[src/rtl/cla_pkg.sv]
// Shared constants for the pipelined carry-lookahead adder.
//   CLA_WIDTH_DEF / CLA_GROUP_DEF : default operand width and lookahead group size
//   MODE_ADD / MODE_SUB           : encodings of the mode input
package cla_pkg;

   localparam int unsigned CLA_WIDTH_DEF = 16;
   localparam int unsigned CLA_GROUP_DEF = 4;

   localparam logic MODE_ADD = 1'b0;
   localparam logic MODE_SUB = 1'b1;

endpackage

[src/rtl/cla_group.sv]
// One carry-lookahead group: group propagate/generate plus per-bit sum.
//   p_i  : bitwise propagate terms of the group
//   g_i  : bitwise generate terms of the group
//   ci_i : carry into the group's LSB
//   gp_o : group propagate (AND of all p)
//   gg_o : group generate
//   s_o  : per-bit sum using carries derived from ci_i
module cla_group #(
   parameter int unsigned GROUP = 4
) (
   input  logic [GROUP-1:0] p_i,
   input  logic [GROUP-1:0] g_i,
   input  logic             ci_i,
   output logic             gp_o,
   output logic             gg_o,
   output logic [GROUP-1:0] s_o
);

   // Group P/G depend only on p/g; kept apart from the sum so the carry-in
   // path never appears to loop back into them.
   always_comb begin
      gp_o = 1'b1;
      gg_o = 1'b0;
      for (int unsigned i = 0; i < GROUP; i++) begin
         gg_o = g_i[i] | (p_i[i] & gg_o);
         gp_o = gp_o & p_i[i];
      end
   end

   // Bit carries inside the group, starting from the group carry-in.
   always_comb begin
      logic c;
      c   = ci_i;
      s_o = '0;
      for (int unsigned i = 0; i < GROUP; i++) begin
         s_o[i] = p_i[i] ^ c;
         c      = g_i[i] | (p_i[i] & c);
      end
   end

endmodule

[src/rtl/cla_pipe_adder.sv]
// Two-stage pipelined carry-lookahead adder/subtractor with valid/ready
// handshake on both sides.
//   clk, rst_n           : clock, synchronous active-low reset
//   in_valid / in_ready  : operand handshake (in_ready combinational)
//   a, b, cin, mode      : operands, carry in (ignored for sub), 0=add 1=sub
//   out_valid / out_ready: result handshake
//   sum, cout, ovf       : registered result, carry out, signed overflow
// Optional build macro: CLA_OVF_EN enables signed-overflow detection;
// without it ovf is tied to 0 and the MSB capture registers are dropped.
module cla_pipe_adder
   import cla_pkg::*;
#(
   parameter int unsigned WIDTH = CLA_WIDTH_DEF,
   parameter int unsigned GROUP = CLA_GROUP_DEF
) (
   input  logic             clk,
   input  logic             rst_n,
   input  logic             in_valid,
   output logic             in_ready,
   input  logic [WIDTH-1:0] a,
   input  logic [WIDTH-1:0] b,
   input  logic             cin,
   input  logic             mode,
   output logic             out_valid,
   input  logic             out_ready,
   output logic [WIDTH-1:0] sum,
   output logic             cout,
   output logic             ovf
);

   localparam int unsigned NGRP = WIDTH / GROUP;

   if ((GROUP == 0) || ((WIDTH % GROUP) != 0)) begin : g_bad_cfg
      $error("cla_pipe_adder: WIDTH must be a non-zero multiple of GROUP");
   end

   // Handshake
   logic s1_ready, s2_ready, in_fire, s1_adv;

   // Stage 1 registers
   logic             s1_valid_q, s1_valid_d;
   logic [WIDTH-1:0] p_q, p_d, g_q, g_d;
   logic             c0_q, c0_d;

   // Stage 2 registers
   logic             s2_valid_q, s2_valid_d;
   logic [WIDTH-1:0] sum_q, sum_d;
   logic             cout_q, cout_d;

   // Lookahead network
   logic [WIDTH-1:0] bb;
   logic [NGRP-1:0]  gp_c, gg_c;
   logic [NGRP:0]    gc_c;
   logic [WIDTH-1:0] sum_c;

   assign s2_ready = !s2_valid_q || out_ready;
   assign s1_ready = !s1_valid_q || s2_ready;
   assign in_ready = s1_ready;
   assign in_fire  = in_valid && s1_ready;
   assign s1_adv   = s1_valid_q && s2_ready;

   // Subtraction is a + ~b + 1.
   assign bb = (mode == MODE_SUB) ? ~b : b;

   // Stage 1 next state: bitwise propagate/generate.
   always_comb begin
      s1_valid_d = in_fire || (s1_valid_q && !s2_ready);
      p_d        = p_q;
      g_d        = g_q;
      c0_d       = c0_q;
      if (in_fire) begin
         p_d  = a ^ bb;
         g_d  = a & bb;
         c0_d = (mode == MODE_SUB) ? 1'b1 : cin;
      end
   end

   for (genvar k = 0; k < NGRP; k++) begin : g_grp
      cla_group #(.GROUP(GROUP)) u_grp (
         .p_i  (p_q[k*GROUP +: GROUP]),
         .g_i  (g_q[k*GROUP +: GROUP]),
         .ci_i (gc_c[k]),
         .gp_o (gp_c[k]),
         .gg_o (gg_c[k]),
         .s_o  (sum_c[k*GROUP +: GROUP])
      );
   end

   // Flattened group carries: C(k+1) = Gk | Pk.G(k-1) | ... | Pk..P0.c0,
   // a sum of products rather than a ripple through earlier group carries.
   always_comb begin
      logic acc, pp;
      gc_c    = '0;
      gc_c[0] = c0_q;
      for (int k = 0; k < int'(NGRP); k++) begin
         acc = gg_c[k];
         pp  = gp_c[k];
         for (int j = k; j > 0; j--) begin
            acc = acc | (pp & gg_c[j-1]);
            pp  = pp & gp_c[j-1];
         end
         gc_c[k+1] = acc | (pp & c0_q);
      end
   end

   // Stage 2 next state.
   always_comb begin
      s2_valid_d = s1_adv || (s2_valid_q && !out_ready);
      sum_d      = sum_q;
      cout_d     = cout_q;
      if (s1_adv) begin
         sum_d  = sum_c;
         cout_d = gc_c[NGRP];
      end
   end

   always_ff @(posedge clk) begin
      if (!rst_n) begin
         s1_valid_q <= 1'b0;
         p_q        <= '0;
         g_q        <= '0;
         c0_q       <= 1'b0;
         s2_valid_q <= 1'b0;
         sum_q      <= '0;
         cout_q     <= 1'b0;
      end else begin
         s1_valid_q <= s1_valid_d;
         p_q        <= p_d;
         g_q        <= g_d;
         c0_q       <= c0_d;
         s2_valid_q <= s2_valid_d;
         sum_q      <= sum_d;
         cout_q     <= cout_d;
      end
   end

`ifdef CLA_OVF_EN
   // Operand MSBs travel with stage 1 so stage 2 can flag signed overflow.
   logic amsb_q, amsb_d, bmsb_q, bmsb_d, ovf_q, ovf_d;

   always_comb begin
      amsb_d = amsb_q;
      bmsb_d = bmsb_q;
      ovf_d  = ovf_q;
      if (in_fire) begin
         amsb_d = a[WIDTH-1];
         bmsb_d = bb[WIDTH-1];
      end
      if (s1_adv) begin
         ovf_d = (amsb_q == bmsb_q) && (sum_c[WIDTH-1] != amsb_q);
      end
   end

   always_ff @(posedge clk) begin
      if (!rst_n) begin
         amsb_q <= 1'b0;
         bmsb_q <= 1'b0;
         ovf_q  <= 1'b0;
      end else begin
         amsb_q <= amsb_d;
         bmsb_q <= bmsb_d;
         ovf_q  <= ovf_d;
      end
   end

   assign ovf = ovf_q;
`else
   assign ovf = 1'b0;
`endif

   assign out_valid = s2_valid_q;
   assign sum       = sum_q;
   assign cout      = cout_q;

endmodule
[config.mk]
export PLATFORM = asap7
export DESIGN_NAME = cla_pipe_adder
export DESIGN_NICKNAME = d
export VERILOG_FILES = /design/src/rtl/cla_pkg.sv /design/src/rtl/cla_group.sv /design/src/rtl/cla_pipe_adder.sv
export SDC_FILE = /design/constraint.sdc
export NUM_CORES = 1
export LEC_CHECK = 0
export CORE_AREA = 3 3 10.4 16.1
export CORNER = TC
export CTS_CLUSTER_DIAMETER = 50
export DETAILED_ROUTE_END_ITERATION = 8
export DIE_AREA = 0 0 13.4 19.1
export DONT_BUFFER_PORTS = 1
export REMOVE_ABC_BUFFERS = 1
export SYNTH_ARGS = -nofsm -noshare
export SYNTH_HDL_FRONTEND = slang
export SYNTH_SLANG_ARGS = --single-unit
[constraint.sdc]
# times in ps, capacitances in fF
create_clock -name clk -period 385 [get_ports clk]
set_input_delay 38.5 -clock clk [delete_from_list [all_inputs] [get_ports clk]]
set_output_delay 38.5 -clock clk [all_outputs]
set_load 2 [all_outputs]
==> flow_summary.toml, run 1 <==
[status]
outcome = "complete, no violations"

[sta]
period_minus_slack_ps = 316
tns_ps = 0
fmax_mhz = 3170
slew_violations = 0
period_share_pct = 82.0
worst_pin_slew_ps = 126
fin_worst_skew_ps = 3.94
grt_setup_unrepaired = "no"
finalHoldViolCount = 0
setup_violations = 0
holdWs_ps = 7.64
slew_headroom_pct = 60.7

[job]
cap_violations = 0

[critical_path]
end_kind = "flip-flop"
cp_max_fo = 3
crit_chain = "OA21x2 -> OR4x1 -> AO21x1 -> AO221x1 -> AO32x1 -> NAND3x1 -> AND3x2"
r2r.worst_path.cells = 7
r2r_setup_slack_ps = 69
worstSetupStartpointType = "flip-flop"
arrival_ps = 363
crit_type = "flip-flop to flip-flop"
cp_slowest_cell = "DFFHQNx1"
critPathMaxStageDelay_ps = 66
reg2reg_to = "sum[15]$_SDFFE_PN0P_"
rr_startpoint = "p_q[0]$_SDFFE_PN0P_"
worstPathRequired_ps = 432

[logic_synthesis]
syn_area_um2 = 42.0
synthFlopType = "DFFHQNx1"
ys_ff_latch = 52
synth_top_area_share_pct = 36.1
synth.area.top_cells = "DFFHQNx1, XOR2x2, OA21x2, OA211x2, AO21x1"
synth.distinct_cells = 24
synth_cells = 320
ys_top_cells_by_count = "DFFHQNx1, XOR2x2, OA21x2, INVx1, OA211x2"
seq_area_frac_synth_pct = 36.1
synthArstFlopShare_pct = 0
yosysMostFrequentCell = "DFFHQNx1"
syn_avg_cell_area_um2 = 0.131
yosys.area.top_type = "DFFHQNx1"
yosysWarningCount = 1

[clock_tree]
clock-sinks = 52
htree_levels = 2
clockBufferDepth = 2
cts_resized = 0
root_buffer = "BUFx4"
numCtsBuffers = 5
clk_pin_slew_ps = 28
cts_setup_buffers = 0
cts_tree = "built"
insertion_delay_ps = 59

[floorplanning]
core_area_um2 = 93.2
die_area_um2 = 256
initial_core_util_pct = 45.0
die_w_um = 13.4
io_pins = 58
rows = 47
die_h_um = 19.1

[drt]
ant_nets = 0
num_vias = 2611
drt-initial-drc-count = 82
first_pass_iters = 4
drcViolationCount = 0
wl_um = 888
via_per_inst = 6.22
wl_per_cell_um = 2.11

[grt]
grt_use_total_pct = 4.22
grt.overflow.total = 0
grt_pass1_vias = 2529
grt_pass1_wl_mm = 1.33
grt_max_degree = 23

[min_path]
hp-start = "a[6]"
whs_path_depth = 3
holdCritPathClass = "primary input to flip-flop"
min_to = "g_q[6]$_SDFFE_PN0P_"

[cells_and_area]
diodes = 0
layout.filler_cells = 509
regArea_um2 = 15.2
nets = 363
multi_input_area_um2 = 24.0
stdcell_count = 420
area_growth_pct = 8.24
drive_above_1_share_pct = 47.5

[placement]
place.detailed.hpwl_um = 627
portBuffers = 0
place_inst = 397
globalplace.congestion = 0.500

[power]
vdd_drop_max_mv = 2.40
power_density_nw_per_um2 = 7820
leakagePower_uw = 0.0371
## state kept, by name, summed over array words and instances (netlist names)
signal	flops
g_q	16
cout	1
p_q	16
out_valid	1
c0_q	1
sum	16
s1_valid_q	1
## cell families (layout without fill, tap and decap cells)
| family | after synthesis | count (layout) | share of synthesized area (%) |
|---|---|---|---|
| simple gates | 75 | 75 | 16.0 |
| buf+inv | 51 | 57 | 6.64 |
| flops | 52 | 52 | 36.1 |
| xor+xnor | 46 | 46 | 17.6 |
| compound gates | 95 | 95 | 23.6 |
| other cells | 1 | 1 | 0.104 |
## where the power goes
part | switching [µW] | internal [µW] | total [µW]
clock | 49.1 | 33.5 | 82.7
sequential | 11.2 | 174 | 185
combinational | 33.4 | 53.6 | 87.1
total | 93.7 | 261 | 355
## critical path, delay by kind of cell (launching register included)
kind | cells | cell delay [ps]
AO/OA/AOI/OAI | 4 | 141
flip-flops | 1 | 66
AND/OR/NAND/NOR | 3 | 97
## per-stage QoR
| stage | setup slack (ps) | cell area (µm²) | total power [µW] | util, % |
|---|---|---|---|---|
| final | 69.5 | 45.4 | 355 | 48.7 |
| after global routing | 62.7 | 45.4 | 366 | 48.7 |
| after CTS | 68.9 | 45.4 | 358 | 48.7 |
| after detailed placement | 68.3 | 43.6 | 275 | 46.7 |
| after global placement | 74.0 | 43.6 | 274 | 46.7 |
| after floorplan | 85.5 | 40.6 | 267 | - |
## worst max-delay path by stage
stage	from	to	slack, ps	depth (start not counted)
floorplan	p_q[0]$_SDFFE_PN0P_	sum[15]$_SDFFE_PN0P_	86	7
global placement	p_q[0]$_SDFFE_PN0P_	sum[15]$_SDFFE_PN0P_	74	7
detailed placement	p_q[0]$_SDFFE_PN0P_	sum[15]$_SDFFE_PN0P_	68	7
CTS	p_q[0]$_SDFFE_PN0P_	sum[15]$_SDFFE_PN0P_	69	7
global route	s1_valid_q$_SDFF_PN0_	g_q[3]$_SDFFE_PN0P_	63	6
finish	p_q[0]$_SDFFE_PN0P_	sum[15]$_SDFFE_PN0P_	69	7
## layer usage
metal	global-route usage [%]	wire length, µm	vias to the layer above	share of wire, %
M1	-	-	1070	-
M2	6.74	275	1386	31
M3	8.51	427	112	48
M4	2.91	103	41	12
M5	2.57	78	2	8.8
M6	0	3	0	0.34
M7	0	0	-	0
## cell type report
cell class                      instances  area share, %
Multi-Input combinational cell        216           52.8
Sequential cell                        52           33.4
Tap cell                               94           6.04
Inverter                               32           3.08
Timing Repair Buffer                   17           2.92
Clock buffer                            8           1.70
Tie cell                                1         0.0963
## layout by cell type, fill, tap and decap left out
cell type,instances
BUFx4f,1
INVx1,32
OA21x2,39
XOR2x2,42
AND2x2,16
BUFx6f,1
OR3x1,7
NAND2x1,16
OAI21x1,2
AO221x1,1
BUFx2,17
AO21x1,24
NOR2x1,17
AND4x1,1
TIELOx1,1
AO32x1,1
XNOR2x2,4
OR2x2,3
DFFHQNx1,52
AND3x1,11
OA211x2,25
BUFx4,5
AO22x1,3
OR4x1,1
AND5x1,1
NAND3x1,1
AND3x2,1
BUFx3,1
## what timing repair did
| item | CTS | global route |
|---|---|---|
| hold buffers | 15 | 0 |
| endpoints found under the setup margin | 0 | 0 |
| hold endpoints to repair | 22 | 0 |
Power figures use the tool's default switching activity.
==> run 2: changes to the inputs <==
ABC_AREA = 1   (was unset)
CORE_AREA = 3 3 10.6 16.3   (was 3 3 10.4 16.1)
DIE_AREA = 0 0 13.6 19.3   (was 0 0 13.4 19.1)
clock period = 260 ps   (was 385 ps; I/O delays follow)
==> run 2 against run 1 <==
Net effect: the flow now finishes with violations (negative setup slack); register-to-register slack worse by 73 ps; setup slack lost 73 ps; non-clock buffer count is 52 higher; via count up 8.5%; die area up 2.6%; cell count grew 18%.
==> flow_summary.toml, run 2 <==
[drt]
wl_um = 910
m4_length_um = 86
m3_length_um = 475
ant_nets = 0
wl_per_cell_um = 1.83
m2_length_um = 277
drcViolationCount = 0
via_per_inst = 5.71
num_vias = 2834
first_pass_iters = 3
drt-initial-drc-count = 72

[clock_tree]
root_buffer = "BUFx4"
insertion_delay_ps = 61
clock-sinks = 52
clockBufferDepth = 2
clk_pin_slew_ps = 29
cts_tree = "built"
numCtsBuffers = 5
htree_levels = 2

[floorplanning]
die_h_um = 19.3
initial_core_util_pct = 44.1
rows = 48
core_area_um2 = 98.0
die_area_um2 = 262
die_w_um = 13.6
io_pins = 58

[logic_synthesis]
synth_cells = 339
yosysMostFrequentCell = "INVx1"
synthArstFlopShare_pct = 0
synth_top_area_share_pct = 35.1
seq_area_frac_synth_pct = 35.1
ys_top_cells_by_count = "INVx1, DFFHQNx1, OA21x2, XOR2x2, AO21x1"
yosysWarningCount = 1
syn_area_um2 = 43.2
ys_ff_latch = 52
synth.area.top_cells = "DFFHQNx1, XOR2x2, OA21x2, AO21x1, INVx1"
syn_avg_cell_area_um2 = 0.128
synthFlopType = "DFFHQNx1"
synth.distinct_cells = 29
yosys.area.top_type = "DFFHQNx1"

[critical_path]
crit_buf_inv = 1
worstPathRequired_ps = 311
crit_family = "compound AO/OA/AOI/OAI gates"
crit_type = "flip-flop to flip-flop"
crit_cells = 8
arrival_ps = 314
worstSetupStartpointType = "flip-flop"
end_kind = "flip-flop"
r2r.worst_path.cells = 8
critPathMaxStageDelay_ps = 66
cp_slowest_cell = "DFFHQNx1"
crit_chain = "OA21x2 -> OAI21x1 -> BUFx3 -> AOI21x1 -> OAI21x1 -> AO21x1 -> XOR2x2 -> OA21x2"
cp_max_fo = 3

[sta]
slew_violations = 0
finalHoldViolCount = 0
setup_violations = 5
fin_worst_skew_ps = 5.53
period_minus_slack_ps = 264
period_share_pct = 101
holdWs_ps = 3.79
setup_slack_ps = -3.66
slew_headroom_pct = 59.7
fmax_mhz = 3790
worst_pin_slew_ps = 129
grt_setup_unrepaired = "yes"

[grt]
grt_pass1_vias = 2811
grt_use_total_pct = 4.36
grt_pass1_wl_mm = 1.41
grt_max_degree = 35
grt.overflow.total = 0

[power]
power_density_nw_per_um2 = 11000
vdd_drop_max_mv = 2.65
leakagePower_uw = 0.0423

[cells_and_area]
drive_above_1_share_pct = 48.0
layout.filler_cells = 531
area_growth_pct = 18.4
diodes = 0
layout_commonest_cell = "INVx1"
nets = 437
layout_common_cells = "INVx1, DFFHQNx1, OA21x2"

[job]
cap_violations = 0

[placement]
portBuffers = 0
place.detailed.hpwl_um = 687
post-place-ws_ps = -4.80
globalplace.congestion = 0.527

[min_path]
holdCritPathClass = "primary input to flip-flop"
whs_path_depth = 4

[status]
outcome = "finished with violations"
violations = "negative setup slack"
==> run 2: cell types whose count changed after synthesis, sizes merged, moves of 8 or more <==
cell / delta
INV: +35
AOI21: +22
AO21: +8
OA211: -13
AND2: -11
OAI21: +8
AND3: -10
==> run 2: cell type report <==
cell class / count / area, µm² / share of cell area [%]
Tie cell: 1 / 0.0437 / 0.0854
Timing Repair Buffer: 69 / 5.55 / 10.8
Clock buffer: 7 / 0.744 / 1.45
Sequential cell: 52 / 15.2 / 29.6
Inverter: 67 / 3.22 / 6.29
Multi-Input combinational cell: 203 / 23.6 / 46.1
Tap cell: 96 / 2.80 / 5.47
Clock inverter: 1 / 0.0729 / 0.142
==> run 2: per-layer routing <==
metal / global-route usage, % / share of wire, %
M3: 9.59 / 52
M6: 0 / 0
M4: 2.10 / 9.5
M5: 2.54 / 7.7
M7: 0 / 0
M2: 6.92 / 30
==> run 2: through the flow <==
stage	area [µm²]	instances	TNS, ps	total power [µW]	utilization (%)
2_1_floorplan	41.9	323	-785	401	-
3_3_place_gp	46.7	439	-4.21	422	47.6
3_5_place_dp	46.7	439	-14.7	423	47.6
4_1_cts	50.6	490	-14.3	561	51.7
5_1_grt	51.2	496	-76.3	580	52.3
6_report	51.2	496	-12.5	562	52.3
==> run 2: worst register-to-register path: cells and delay by family, from the launching register on <==
family	cells	stage delay (ps)
xor+xnor	1	32
flops	1	66
compound gates	6	130
buf+inv	1	28
==> run 2: kinds of logic (layout without fill, tap and decap cells) <==
logic type	after synthesis	count (layout)	share of synthesized area, %
AO/OA/AOI/OAI	122	122	29.2
buffers and inverters	83	144	10.5
flip-flops	52	52	35.1
AND/OR/NAND/NOR	43	43	11.0
XOR/XNOR	38	38	14.2
other	1	1	0.101
==> run 2: path summary, 6_finish.rpt <==
kind | startpoint | endpoint | slack (ps)
hold / removal | a[15] | g_q[15]$_SDFFE_PN0P_ | 4
setup reg to reg | p_q[3]$_SDFFE_PN0P_ | sum[7]$_SDFFE_PN0P_ | -4
setup / recovery | p_q[3]$_SDFFE_PN0P_ | sum[7]$_SDFFE_PN0P_ | -4
hold reg to reg | sum[13]$_SDFFE_PN0P_ | sum[13]$_SDFFE_PN0P_ | 65
==> run 2: what timing repair did <==
action                                  4_1_cts  5_1_grt
pin swaps                                     4       12
setup buffers                                 0        4
gates resized for setup                       0        2
endpoints found under the hold margin        50        2
cloned                                        0        0
endpoints found under the setup margin        5        9
hold buffers                                 43        2
==> run 2: where the power goes <==
part / internal [µW] / switching (µW)
Combinational: 89.3 / 73.8
Sequential: 258 / 11.6
Clock: 50.7 / 78.4
==> run 3: changes to the inputs <==
==> constraint.sdc (replaced) <==
# times in ps, capacitances in fF
create_clock -name clk -period 260 [get_ports clk]
set_input_delay 13 -clock clk [delete_from_list [all_inputs] [get_ports clk]]
set_output_delay 13 -clock clk [all_outputs]
set_load 2 [all_outputs]
==> run 3 against run 2 <==
Net effect: the flow still finishes with violations (negative setup slack); wire length grew 6.0%; clock power shrank 4%; die area is the same; power grew 2.9%; critical path type unchanged.
==> flow_summary.toml, run 3 (synthesized netlist as in run 2, its figures left out) <==
[critical_path]
reg2reg_to = "sum[15]$_SDFFE_PN0P_"
worstSetupStartpointType = "flip-flop"
arrival_ps = 312
critPathMaxStageDelay_ps = 72
cp_max_fo = 4
cp_slowest_cell = "DFFHQNx1"
r2r.worst_path.cells = 9
crit_type = "flip-flop to flip-flop"
r2r_setup_slack_ps = -5
cp_common_cell = "AOI21x1"
rr_startpoint = "p_q[6]$_SDFFE_PN0P_"
worstPathRequired_ps = 307
end_kind = "flip-flop"
crit_chain = "NOR2x2 -> NAND3x2 -> AOI21x1 -> NOR2x1 -> AOI21x1 -> OAI21x1 -> NAND3x1 -> XOR2x1 -> AOI21x1"

[floorplanning]
initial_core_util_pct = 44.1
io_pins = 58
rows = 48
die_w_um = 13.6
die_area_um2 = 262
core_area_um2 = 98.0
die_h_um = 19.3

[placement]
globalplace.congestion = 0.529
portBuffers = 0
placed_cell_area_um2 = 46.6
place.detailed.hpwl_um = 679
post-place-ws_ps = -5.08

[sta]
finalHoldViolCount = 0
period_minus_slack_ps = 265
fin_worst_skew_ps = 4.82
worst_pin_slew_ps = 167
setup_slack_ps = -4.87
slew_headroom_pct = 48.0
slew_violations = 0
setup_violations = 3
fmax_mhz = 3780
period_share_pct = 102
grt_setup_unrepaired = "yes"

[job]
cap_violations = 0

[cells_and_area]
nets = 500
fin_area_um2 = 55.9
layout_commonest_cell = "BUFx2"
regArea_um2 = 15.2
layout_common_cells = "BUFx2, INVx1, DFFHQNx1"
layout.filler_cells = 578
area_growth_pct = 29.3
multi_input_area_um2 = 23.6
drive_above_1_share_pct = 55.1
diodes = 0

[clock_tree]
clk_pin_slew_ps = 30
htree_levels = 2
clock-sinks = 52
numCtsBuffers = 5
clockBufferDepth = 2
cts_tree = "built"
root_buffer = "BUFx4"
insertion_delay_ps = 60

[drt]
wl_per_cell_um = 1.73
m3_length_um = 525
num_vias = 3108
drt-initial-drc-count = 47
m4_length_um = 90
via_per_inst = 5.56
m2_length_um = 277
first_pass_iters = 3
ant_nets = 0
wl_um = 965
drcViolationCount = 0

[grt]
grt_pass1_vias = 3173
grt_pass1_wl_mm = 1.47
busiest_layer = "M3"
grt_util_m4_pct = 2.10
grt.overflow.total = 0
grtUsagem2_pct = 6.75
grtUsagem3_pct = 10.1
grt_use_total_pct = 4.44
grt_max_degree = 39

[min_path]
holdCritPathClass = "primary input to flip-flop"
whs_path_depth = 4
hp-start = "mode"
min_to = "p_q[4]$_SDFFE_PN0P_"

[power]
leakagePower_uw = 0.0481
vdd_drop_max_mv = 3.33
power_density_nw_per_um2 = 10300

[status]
outcome = "finished with violations"
violations = "negative setup slack"
## run 3: changes by cell type in the layout (fill, tap and decap cells not counted), sizes merged
| cell | delta |
|---|---|
| INV | -1 |
| BUF | +64 |
## run 3: worst max-delay path by stage
| stage | from | endpoint | slack [ps] | cells after the start |
|---|---|---|---|---|
| detailed placement | p_q[3]$_SDFFE_PN0P_ | sum[14]$_SDFFE_PN0P_ | -5 | 9 |
| floorplan | out_valid$_SDFF_PN0_ | p_q[0]$_SDFFE_PN0P_ | -38 | 7 |
| CTS | p_q[6]$_SDFFE_PN0P_ | sum[15]$_SDFFE_PN0P_ | -4 | 9 |
| finish | p_q[6]$_SDFFE_PN0P_ | sum[15]$_SDFFE_PN0P_ | -5 | 9 |
| global placement | p_q[3]$_SDFFE_PN0P_ | sum[14]$_SDFFE_PN0P_ | -3 | 9 |
| global route | p_q[6]$_SDFFE_PN0P_ | sum[15]$_SDFFE_PN0P_ | -16 | 9 |
## run 3: what timing repair did
action                                 4_1_cts  5_1_grt
cloned                                       0        0
hold buffers                                94       15
pin swaps                                    1        6
setup endpoints to repair                    4       14
endpoints found under the hold margin       50       17
resized for setup                            0        8
setup buffers                                0        5
## run 3: critical path, delay by kind of cell (launching register included)
kind             cells  cell delay [ps]
AND/OR/NAND/NOR      4               82
AO/OA/AOI/OAI        4               68
XOR/XNOR             1               28
flip-flops           1               72
## run 3: where the power goes
part | switching [µW] | total, µW | leakage [µW] | internal (µW)
registers | 11.6 | 269 | 0.0117 | 258
logic | 78.3 | 184 | 0.0355 | 106
clock network | 74.4 | 124 | 0.000870 | 49.7
total | 164 | 578 | 0.0481 | 413
## run 3: metrics by stage
stage | utilization (%) | TNS, ps | hold slack, ps | power (µW) | cells
after floorplan | - | -785 | 15.6 | 401 | 323
after global placement | 47.5 | -4.18 | 22.3 | 422 | 438
after detailed placement | 47.5 | -13.2 | 22.9 | 423 | 438
after CTS | 55.3 | -12.1 | -44.4 | 570 | 540
after global routing | 57.1 | -72.7 | 0.904 | 596 | 559
final | 57.1 | -9.31 | 2.26 | 578 | 559
## run 3: final cells by class
class	count	share of cell area, %
inverters	67	5.76
clock buffers	8	1.38
multi-input cells	203	42.3
tie cells	1	0.0782
flip-flops and latches	52	27.1
well taps	96	5.01
repair buffers	132	18.4
## run 3: per-layer routing
layer	vias up	share of wire, %
M3	113	54
M4	39	9.3
M1	1313	-
M2	1643	29
M5	0	7.3
M7	-	0
M6	0	0
